===== src/rtl/booth_mult_32.sv =====
// Iterative radix-4 (modified Booth) signed multiplier.
// The product register {h, l} starts as {0, b, 0}. Each RUN cycle adds one Booth
// multiple of the multiplicand into h and then shifts the whole register right by
// two bits, keeping the sign. After WIDTH/2 steps the 64-bit product sits in
// {h[WIDTH-1:0], l[WIDTH:1]}. The low word and an overflow flag are registered
// from that value, and a one-cycle ready pulse goes out with them.
//
// state | meaning
// ------+---------------------------------------------------------------
// IDLE  | waiting for ctrl_mult
// RUN   | one Booth step per cycle; ctrl_mult here restarts with new operands
// DONE  | product complete; outputs load on this edge, ready pulses next cycle
module booth_mult_32 #(
  parameter int WIDTH = 32
) (
  input  logic             clock,
  input  logic             reset,
  input  logic             ctrl_mult,
  input  logic [WIDTH-1:0] data_operandA,
  input  logic [WIDTH-1:0] data_operandB,
  output logic [WIDTH-1:0] data_result,
  output logic             data_exception,
  output logic             data_resultRDY,
  output logic             busy
);

  localparam int HW   = WIDTH + 2;          // accumulator; holds -2M for the most negative M
  localparam int LW   = WIDTH + 1;          // multiplier plus the implicit bit below its LSB
  localparam int ITER = WIDTH / 2;
  localparam int CW   = $clog2(ITER);
  localparam logic [CW-1:0] LAST = CW'(ITER - 1);

  typedef enum logic [1:0] {
    IDLE = 2'd0,
    RUN  = 2'd1,
    DONE = 2'd2
  } state_t;

  state_t          state, state_nx;
  logic            load, step, finish;
  logic [CW-1:0]   count;
  logic [HW-1:0]   m, h, m2, addend, h_sum;
  logic [LW-1:0]   l;
  logic [2*WIDTH-1:0] product;

  // state register
  always_ff @(posedge clock or posedge reset) begin
    if (reset) state <= IDLE;
    else       state <= state_nx;
  end

  // next state and datapath controls
  always_comb begin
    state_nx = state;
    load     = 1'b0;
    step     = 1'b0;
    finish   = 1'b0;
    case (state)
      IDLE: begin
        if (ctrl_mult) begin
          load     = 1'b1;
          state_nx = RUN;
        end
      end
      RUN: begin
        if (ctrl_mult) begin
          load     = 1'b1;
          state_nx = RUN;
        end else begin
          step = 1'b1;
          if (count == LAST) state_nx = DONE;
        end
      end
      DONE: begin
        finish = 1'b1;
        if (ctrl_mult) begin
          load     = 1'b1;
          state_nx = RUN;
        end else begin
          state_nx = IDLE;
        end
      end
      default: state_nx = IDLE;
    endcase
  end

  assign busy = (state == RUN);

  // Booth recoding of the low triplet and the accumulator add
  always_comb begin
    m2 = m << 1;
    case (l[2:0])
      3'b001, 3'b010: addend = m;
      3'b011:         addend = m2;
      3'b100:         addend = -m2;
      3'b101, 3'b110: addend = -m;
      default:        addend = '0;
    endcase
    h_sum = h + addend;
  end

  // operand load and add-then-shift iteration
  always_ff @(posedge clock or posedge reset) begin
    if (reset) begin
      m     <= '0;
      h     <= '0;
      l     <= '0;
      count <= '0;
    end else if (load) begin
      m     <= {{2{data_operandA[WIDTH-1]}}, data_operandA};
      h     <= '0;
      l     <= {data_operandB, 1'b0};
      count <= '0;
    end else if (step) begin
      h     <= {{2{h_sum[HW-1]}}, h_sum[HW-1:2]};
      l     <= {h_sum[1:0], l[LW-1:2]};
      count <= count + 1'b1;
    end
  end

  assign product = {h[WIDTH-1:0], l[LW-1:1]};

  // result registers, held until the next completed operation
  always_ff @(posedge clock or posedge reset) begin
    if (reset) begin
      data_result    <= '0;
      data_exception <= 1'b0;
      data_resultRDY <= 1'b0;
    end else begin
      data_resultRDY <= finish;
      if (finish) begin
        data_result    <= product[WIDTH-1:0];
        data_exception <= (product[2*WIDTH-1:WIDTH] != {WIDTH{product[WIDTH-1]}});
      end
    end
  end

endmodule


===== config.mk =====
export PLATFORM = asap7
export DESIGN_NAME = booth_mult_32
export DESIGN_NICKNAME = d
export VERILOG_FILES = /design/src/rtl/booth_mult_32.sv
export SDC_FILE = /design/constraint.sdc
export NUM_CORES = 1
export LEC_CHECK = 0
export BUFFER_PORTS_ARGS = -buffer_cell BUFx4_ASAP7_75t_R
export CAP_MARGIN = 20
export CORE_UTILIZATION = 40
export CORNER = TC
export DETAILED_ROUTE_END_ITERATION = 10
export PLACE_DENSITY = 0.55
export SKIP_LAST_GASP = 1
export SLEW_MARGIN = 5
export SYNTH_ARGS = -nofsm -noshare
export SYNTH_HDL_FRONTEND = slang
export SYNTH_SLANG_ARGS = --single-unit

===== constraint.sdc =====
# times in ps, capacitances in fF
create_clock -name clock -period 900 [get_ports clock]
set_clock_uncertainty 20 [all_clocks]
set_input_delay 45 -clock clock [delete_from_list [all_inputs] [get_ports clock]]
set_output_delay 45 -clock clock [all_outputs]
set_load 1 [all_outputs]

; ---- Word-level counts from Yosys, hierarchy flattened
; Index checks and enable logic that the tools add are counted.
[totals]
ff_bits = 139
output_inout_bits = 35
elab_cells = 47
[op_classes]
addsub = 4
n_eq_ne = 12
mux = 17
reduce_logical = 6
[ops]
columns = cell, count
row1 = 34-bit one-hot mux with 4 select lines, 1
row2 = 34-bit two-way mux, 2
row3 = 34-bit negation, 2
row4 = 33-bit two-way mux, 2
row5 = 34-bit adder, 1
row6 = 32-bit inequality test, 1
row7 = 3-bit equality test (second input constant), 3
row8 = 4-bit two-way mux, 2
row9 = 3-bit by 2-bit equality test with 1-bit output (second input constant), 2
row10 = 1-bit two-way mux, 6
row11 = 2-bit two-way mux, 3
row12 = 2-bit one-hot mux with 3 select lines, 1
row13 = 4-bit by 1-bit adder with 4-bit output (second input constant), 1
row14 = 4-bit equality test (second input constant), 1
row15 = 2-bit OR reduction, 2
row16 = 3-bit by 1-bit equality test with 1-bit output (second input constant), 1
row17 = 3-bit by 2-bit inequality test with 1-bit output (second input constant), 1
row18 = 3-bit OR reduction, 1
row19 = 2-bit by 1-bit equality test with 1-bit output (second input constant), 1
row20 = 2-bit equality test (second input constant), 1
row21 = 2-bit logical NOT, 1
row22 = 2-bit inequality test (second input constant), 1
row23 = 2-bit AND reduction, 1
row24 = 2-bit nonzero test, 1

; ---- Depth between registers and ports, before layout
; Gate-level depths: netlist (run 1).
[depth]
depth_word = 6
ltp_mapped = 16
depth_no_buf = 14

; ---- Least setup slack after synthesis (run 1)
; No wires, ideal clock.
[synth_timing]
path_type = reg-to-reg
from = reg m[1]
to = reg h[32]
setup_time_ps = 23.8
t_arrival_ps = 559.6
required_time_ps = 856.2
path_slack_ps = 296.6
stages_incl_launch_ff = 15
n_path_buf = 1
period_less_slack_ps = 603.4
cell_sequence = DFFASRHQNx1 > AND5x2 > BUFx6f > AND4x1 > XOR2x1 > AOI221x1 > XNOR2x2 > OR4x1 > OR4x1 > OA211x2 > OA21x2 > OA211x2 > OR5x1 > OA21x2 > NOR2x2
[synth_via]
elab_chain_cells = 5
elab_cells_between_ends = 6
classes_between = 3 x add/sub / 3 x mux
[synth_lines]
columns = element, line_no
row1 = "start, declared", 42  ; logic [HW-1:0] m, h, m2, addend, h_sum;
row2 = "start signal, assigned", 110  ; m <= {{2{data_operandA[WIDTH-1]}}, data_operandA};
row3 = 34-bit negation (on tied branches), "96, 95"
row4 = 34-bit one-hot mux with 4 select lines *, 92  ; case (l[2:0])
row5 = 34-bit adder *, 99  ; h_sum = h + addend;
row6 = 34-bit two-way mux *, 114  ; end else if (step) begin
row7 = 34-bit two-way mux *, 109  ; end else if (load) begin
row8 = "end signal, assigned", 115  ; h <= {{2{h_sum[HW-1]}}, h_sum[HW-1:2]};
row9 = "end, declared", 42
; Every way passes the cells marked *; elsewhere a longest branch is shown, timed or not. The select of a mux whose other input is x is not followed.
; A chain may end at the register's enable or synchronous reset.

; ---- Final worst setup path (run 1)
[layout_timing]
from = reg l[2]
to = reg h[32]
[layout_via]
elab_chain_cells = 6
elab_cells_between_ends = 12
classes_between = 1 x add/sub / 6 x eq/ne / 3 x mux / 2 x reduce/logical
[layout_lines]
columns = element, line_no
row1 = "start, declared", 43  ; logic [LW-1:0] l;
row2 = "start signal, assigned", 112  ; l <= {data_operandB, 1'b0};
row3 = "start signal, assigned", 116  ; l <= {h_sum[1:0], l[LW-1:2]};
row4 = "3-bit equality test, or another cell as far along", 92
row5 = 2-bit OR reduction, 92
row6 = 34-bit one-hot mux with 4 select lines *, 92
row7 = 34-bit adder *, 99
row8 = 34-bit two-way mux *, 114
row9 = 34-bit two-way mux *, 109
; Marks and branches as above.

==> results of run 1 <==
[stage by stage]
step	total power, µW	utilization	instance area (µm²)	hold WS (ps)	setup slack (ps)
2_1_floorplan	648	-	162	29.4	297
3_3_place_gp	695	0.446	170	51.5	179
3_5_place_dp	696	0.446	170	51.9	172
4_1_cts	890	0.491	188	0.117	170
5_1_grt	921	0.493	188	0.549	141
6_report	889	0.493	188	8.52	166
[cell families after synthesis]
| logic type | synth area share |
|---|---|
| DFF | 0.334 |
| AOI/OAI and AO/OA | 0.258 |
| xor gates and xnor gates | 0.0856 |
| adders and majority gates | 0.0232 |
| buffers and inverters | 0.0732 |
| other | 0.000281 |
| and+or+nand+nor | 0.227 |
[cell type report]
class / instances / area share
Multi-Input combinational cell: 807 / 0.490
Sequential cell: 137 / 0.276
Timing Repair Buffer: 277 / 0.124
Tie cell: 137 / 0.0318
Inverter: 112 / 0.0263
Tap cell: 144 / 0.0223
Clock buffer: 21 / 0.0212
Clock inverter: 10 / 0.00875
[worst paths after layout]
path | end | slack [ps] | start | depth (start not counted)
setup / recovery | h[32] | 166 | l[2] | 12
hold / removal | l[4] | 9 | data_operandB[3] | 4
setup reg to reg | h[32] | 166 | l[2] | 12
hold reg to reg | data_result[30] | 52 | data_result[30] | 2
max in group asynchronous | m[24] | 657 | reset | 6
min in group asynchronous | data_result[14] | 16 | reset | 5
[repair_timing]
action / 4_1_cts / 5_1_grt
endpoints found under the setup margin: 0 / 0
hold endpoints to repair: 136 / 12
hold buffers: 161 / 7
[power breakdown]
group | switching, µW | leakage [µW] | internal (µW)
Combinational | 209 | 0.105 | 249
Clock | 82.7 | 0.00714 | 97.4
Sequential | 60.1 | 0.0234 | 190
[cell usage after synthesis, drive strengths merged, types with 12 or more instances]
master and count:
OAI22 32, XOR2 12, DFFASRHQN 137, OA21 102, NOR2 20, XNOR2 71
OR2 49, INV 112, AO21 47, AOI21 12, AND4 24, AND2 60
OR4 33, OA211 23, AO221 34, BUF 85, MAJ 26, OR3 70
OAI21 15, AND3 41, NAND2 48
[flip-flops by register name, indices dropped and copies added, names as in the netlist]
signal / cells
data_result: 32
l: 33
data_resultRDY: 1
h: 32
count: 4
state: 2
data_exception: 1
m: 32
[routing by layer]
layer / vias up / part of all wire / GRT usage
M7: - / 0 / 0
M6: 0 / 0 / 0
M5: 0 / 0.018 / 0.0209
M4: 63 / 0.071 / 0.0209
M3: 622 / 0.49 / 0.190
M2: 7047 / 0.43 / 0.235
M1: 4636 / - / -
[worst register-to-register path, stage by stage, from the launching register on]
cell and delay, ps:
DFFASRHQNx1 115, INVx1 87, NAND2x1 102, OA222x2 61
XNOR2x2 43, OR4x1 48, OR4x1 40, OA211x2 39
OA21x2 30, OA211x2 32, OR5x1 52, OA21x2 31
NOR2x2 11
==> results.txt, run 1 <==
----------------------------------------------------
[Routing]
  Final routed wirelength across all metal layers ... about 3800 µm
  Count of vias placed by the detailed router ... 12368
  Avg WL per Cell ... about 2.3 µm
  M4 Wirelength ... 268 µm
  Length of routed M3 wiring ... ~1800 µm
  Total iterations of the first detailed-routing run ... 4
  WL M2 ... between 1500 and 2000 µm
  Via/cell ratio ... approximately 7.5
  Antenna Violating Nets Remaining ... 0
  Count of unresolved DRC violations after routing ... 0
  Violation count after the first detailed-routing iteration ... roughly 270

[Finish]
  Sequential cell area ... roughly 52 µm²
  Commonest cells after routing, fill and taps aside ... 169 x BUFx2, 137 x DFFASRHQNx1, 137 x TIEHIx1, 111 x INVx1
  Area of the multi-input gates ... roughly 92 µm²
  Most frequent standard cell in the layout excluding fill and tap cells ... BUFx2
  Share of cells above drive strength 1 ... 0.455
  Filler instances ... between 2000 and 2500
  Post-route non-filler standard cell count ... about 1600
  Final layout net count ... 1557
  Number of antenna repair diodes ... 0
  Growth of design area from synthesis to finish ... 20.9%

[CTS]
  # resized after CTS ... 0
  Number of buffers on the longest clock path ... 2
  Setup Buffers After CTS ... 0
  CTS clock-pin slew for the worst setup and hold paths ... 17 ps
  Clock tree from TritonCTS ... done
  Clock tree sinks ... 137
  CTS root buffer ... BUFx4
  H-Tree Level Count ... 4
  Clock network latency to the later pin of the worst-skew pair ... between 80 and 90 ps
  Number of buffers inserted during clock tree synthesis ... 17

[Logic synthesis]
  Synth Cell Area ... ~160 µm²
  Synthesized area per cell ... about 0.14 µm²
  Share of async-settable or async-resettable flops after synthesis ... 1.00
  Number of distinct library cell variants in the gate-level netlist after synthesis ... 43
  Cell type with the highest aggregate area in the netlist ... DFFASRHQNx1
  #FFs+latches synth ... approximately 140
  Most used flip-flop cell after synthesis ... DFFASRHQNx1
  Area fraction of the dominant cell type after synthesis ... 0.334
  Cells taking the most area after synthesis ... DFFASRHQNx1 33%, XNOR2x2 7.3%, OA21x2 6.7%, OR3x1 3.9%, BUFx2 3.7%
  Number of cells produced by synthesis ... roughly 1100
  Sequential share of the synthesized area ... 0.334
  Total of warnings raised by yosys ... 1

[Worst setup path]
  Crit path largest cell delay ... ~110 ps
  Data arrival at the endpoint of the critical path ... ~780 ps
  Endpoint class of the critical path ... flip-flop
  Number of buffer and inverter instances along the worst setup path ... 1
  Worst path cell trace ... INVx1 > NAND2x1 > OA222x2 > XNOR2x2 > OR4x1 > OR4x1 > OA211x2 > OA21x2 > OA211x2 > OR5x1 > OA21x2 > NOR2x2
  Required time worst endpoint ... approximately 950 ps
  Worst setup path class ... reg2reg
  Launching element type of the critical path ... flip-flop
  CP max FO ... 19
  Cell type group with the largest total delay on the critical path ... simple AND/OR/NAND/NOR gates
  Library cell contributing the largest single delay on the critical path ... DFFASRHQNx1

[Die]
  Starting density of the core ... 0.407
  Area of the placeable core ... approximately 380 µm²
  Height of the die ... approximately 22 µm
  Chip Width ... 21.7 µm
  I/O pin total ... ~100
  Row count ... around 70
  Die area ... between 400 and 500 µm²

[STA]
  Setup repair after global routing missed its margin ... no
  Sum of negative setup slack ... 0 ps
  Rel. slew slack ... 0.205
  Final-report setup violation count ... 0
  F_max ... 1.36 GHz
  Final hold violation count ... 0
  Transition at the pin with the smallest max-transition slack ... 255 ps
  Final clock period utilization by the worst path ... 0.816
  Shortest clock period the worst path allows after layout ... around 730 ps
  Final Max Slew Viols ... 0

[Global route]
  Maximum number of pins on one net before global-route repair ... 70
  GRT overflow ... 0
  Total global-route track usage ... 0.0957
  Via count of the first global-routing pass ... between 10000 and 15000
  Global-route wire length before repair ... roughly 5800 µm

[Placed design]
  Cell total after placement ... 1446
  Placer Congestion ... between 0.5 and 0.6
  HPWL after detailed placement ... approximately 2600 µm
  IO Port Bufs ... a little over 100

[Min path]
  Hold Path Class ... in2reg

[Job]
  Max-capacitance violation count ... 0

[Run status]
  Outcome ... complete, no violations

[Pwr]
  Max VDD drop ... 0.00156 V
  Power per cell area ... about 4700 nW/µm²
  Lkg Pwr ... ~0.14 µW

----------------------------------------------------
(Power assumes the default switching activity.)
==> inputs of run 2 (changes only) <==
clock period = 720 ps   (was 900 ps; I/O delays follow)
==> run 2 against run 1 <==
Die area did not move. Critical path depth did not move. Utilization rose by 0.64 points. Sequential cell count did not move. Final cell count rose by 2.2%. Register-to-register slack got worse by 96 ps. Largest cell class unchanged. Worst hold slack got worse by 2.1 ps. Sequential share of layout area fell by 0.36 points. Maximum frequency rose by 13%. Via count rose by 1.3%. Global-route usage rose by 0.058 points. Sequential power rose by 24%.
==> results.txt, run 2 (synthesis results as in run 1) <==
----------------------------------------------------
[Run status]
  Outcome ... complete, no violations

[CTS]
  Number of buffers on the longest clock path ... 2 (unchanged)
  Post-CTS Hold Buffers ... 184 (+14%)
  Clock tree from TritonCTS ... done
  Setup Buffers After CTS ... 0 (unchanged)
  CTS root buffer ... BUFx4
  Clock network latency to the later pin of the worst-skew pair ... 89 ps (about the same)
  Clock tree sinks ... 137 (unchanged)
  CTS clock-pin slew for the worst setup and hold paths ... 17 ps (about the same)
  # resized after CTS ... 0 (unchanged)
  H-Tree Level Count ... 4 (unchanged)
  Number of buffers inserted during clock tree synthesis ... 17 (unchanged)

[STA]
  Final-report setup violation count ... 0 (unchanged)
  Setup repair after global routing missed its margin ... no
  F_max ... 1.54 GHz (+13%)
  Sum of negative setup slack ... 0 ps (unchanged)
  Final Max Slew Viols ... 0 (unchanged)
  Crit path setup slack, layout ... 69.5 ps (-96.0 ps)
  Shortest clock period the worst path allows after layout ... 650 ps (-84.0 ps)
  Rel. slew slack ... 0.186 (-0.0184)
  Final hold violation count ... 0 (unchanged)
  Final clock period utilization by the worst path ... 0.903 (+0.0874)
  Transition at the pin with the smallest max-transition slack ... 260 ps (+5.88 ps)

[Finish]
  Final layout net count ... 1592 (+2.2%)
  Final instance area ... 191 µm² (+1.3%)
  Share of cells above drive strength 1 ... 0.468 (+0.0128)
  Utilization after layout ... 0.499 (+0.00645)
  Register with the most flip-flops ... l
  Most frequent standard cell in the layout excluding fill and tap cells ... BUFx2
  Filler instances ... 2081 (+0.92%)
  Commonest cells after routing, fill and taps aside ... 194 x BUFx2, 137 x DFFASRHQNx1, 137 x TIEHIx1, 111 x INVx1
  Flip-flop count of the largest register, all copies and words added ... 33 (unchanged)
  Area of the multi-input gates ... 92.3 µm² (unchanged)
  Number of antenna repair diodes ... 0 (unchanged)
  Sequential cell area ... 51.9 µm² (unchanged)
  Growth of design area from synthesis to finish ... 22.5%

[Routing]
  Via/cell ratio ... 7.46 (-0.84%)
  Total iterations of the first detailed-routing run ... 4 (unchanged)
  Violation count after the first detailed-routing iteration ... 304 (+13%)
  Count of vias placed by the detailed router ... 12533 (+1.3%)
  Count of unresolved DRC violations after routing ... 0 (unchanged)
  Antenna Violating Nets Remaining ... 0 (unchanged)
  Avg WL per Cell ... 2.23 µm (-2.5%)
  Final routed wirelength across all metal layers ... 3750 µm (-0.32%)

[Worst setup path]
  FF-to-FF path depth ... 12 (unchanged)
  Endpoint class of the critical path ... flip-flop
  Launching element type of the critical path ... flip-flop
  CP max FO ... 12 (-7)
  Worst setup path class ... reg2reg
  Required time worst endpoint ... 766 ps (-180 ps)
  Library cell contributing the largest single delay on the critical path ... DFFASRHQNx1
  Register-to-Register Setup Slack ... 70 ps (-96 ps)
  Data arrival at the endpoint of the critical path ... 697 ps (-84 ps)
  Reg2Reg Launch Point ... l[0]
  Reg-to-reg critical path endpoint ... h[32]
  Worst path cell trace ... XOR2x2 > NAND2x1 > OA222x2 > XNOR2x2 > OR4x1 > OR4x1 > OA211x2 > OA21x2 > OA211x2 > OR5x1 > OA21x2 > NOR2x2
  Crit path largest cell delay ... 96 ps (-18 ps)

[Pwr]
  Max VDD drop ... 0.00192 V (+23%)
  Power per cell area ... 5860 nW/µm² (+24%)
  Lkg Pwr ... 0.139 µW (+2.7%)

[Die]
  Die area ... 472 µm² (unchanged)
  Area of the placeable core ... 382 µm² (unchanged)
  I/O pin total ... 102 (unchanged)
  Height of the die ... 21.7 µm (unchanged)
  Starting density of the core ... 0.407 (unchanged)
  Chip Width ... 21.7 µm (unchanged)
  Row count ... 72 (unchanged)

[Placed design]
  IO Port Bufs ... 101 (unchanged)
  HPWL after detailed placement ... 2650 µm (about the same)
  Pre-CTS WS ... 68.6 ps (-104 ps)
  Placer Congestion ... 0.560 (+0.76%)
  Placement Cell Area ... 171 µm² (+0.60%)

[Global route]
  Global-route wire length before repair ... 5890 µm (+1.2%)
  Total global-route track usage ... 0.0963 (+0.000577)
  Maximum number of pins on one net before global-route repair ... 75 (+7.1%)
  GRT overflow ... 0 (unchanged)
  Via count of the first global-routing pass ... 11392 (+5.0%)

[Job]
  Max-capacitance violation count ... 0 (unchanged)

[Min path]
  Hold Crit Depth ... 5 (+1)
  Launch point of the worst hold path ... data_operandA[3]
  WHS Endpoint ... m[3]
  Hold Path Class ... in2reg

----------------------------------------------------
-- run 2: changes by cell type in the layout (fill, tap and decap cells not counted), sizes merged --
cell	before	now
BUF	298	334
CKINVDC	3	1
INV	119	121
-- run 2: critical path: cells and delay by family, from the launching register on --
| kind | cells | cell delay [ps] |
|---|---|---|
| xor+xnor | 2 | 106 |
| flops | 1 | 96 |
| simple gates | 5 | 209 |
| compound gates | 5 | 192 |
-- run 2: worst max-delay path by stage --
stage / startpoint / cells past startpoint / slack [ps] / endpoint
floorplan: m[1] / 14 / 117 / h[32]
global placement: m[1] / 13 / 75 / h[32]
detailed placement: l[0] / 12 / 69 / h[32]
CTS: l[0] / 12 / 69 / h[32]
global route: l[0] / 12 / 53 / h[32]
finish: l[0] / 12 / 70 / h[32]
-- run 2: area by class of cell --
| type | count | share of cell area |
|---|---|---|
| multi-input combinational | 807 | 0.484 |
| timing repair buffer | 312 | 0.136 |
| tie | 137 | 0.0314 |
| clock buffer | 22 | 0.0215 |
| sequential | 137 | 0.272 |
| inverter | 112 | 0.0259 |
| clock inverter | 10 | 0.00650 |
| tap | 144 | 0.0220 |
-- run 2: where the power goes --
| group | switching [µW] | internal, µW | leakage [µW] |
|---|---|---|---|
| Combinational | 267 | 316 | 0.109 |
| Clock | 102 | 124 | 0.00730 |
| Sequential | 71.0 | 238 | 0.0234 |
-- run 2: metal layers --
layer  wire length [µm]  share of wire  GRT usage  vias to the layer above
M1                    -              -          -                     4707
M6                    0              0          0                        0
M2                 1580           0.42      0.236                     7119
M3                 1820           0.48      0.191                      630
M7                    0              0          0                        -
M5                   85          0.023     0.0237                        0
M4                  265          0.071     0.0195                       77
-- run 2: per-stage QoR --
stage	cells	total power (µW)	hold slack, ps
final	1681	1120	6.43
after floorplan	1278	809	20.4
after global routing	1681	1160	0.171
after detailed placement	1457	872	47.5
after CTS	1673	1120	0.0216
after global placement	1457	871	47.0
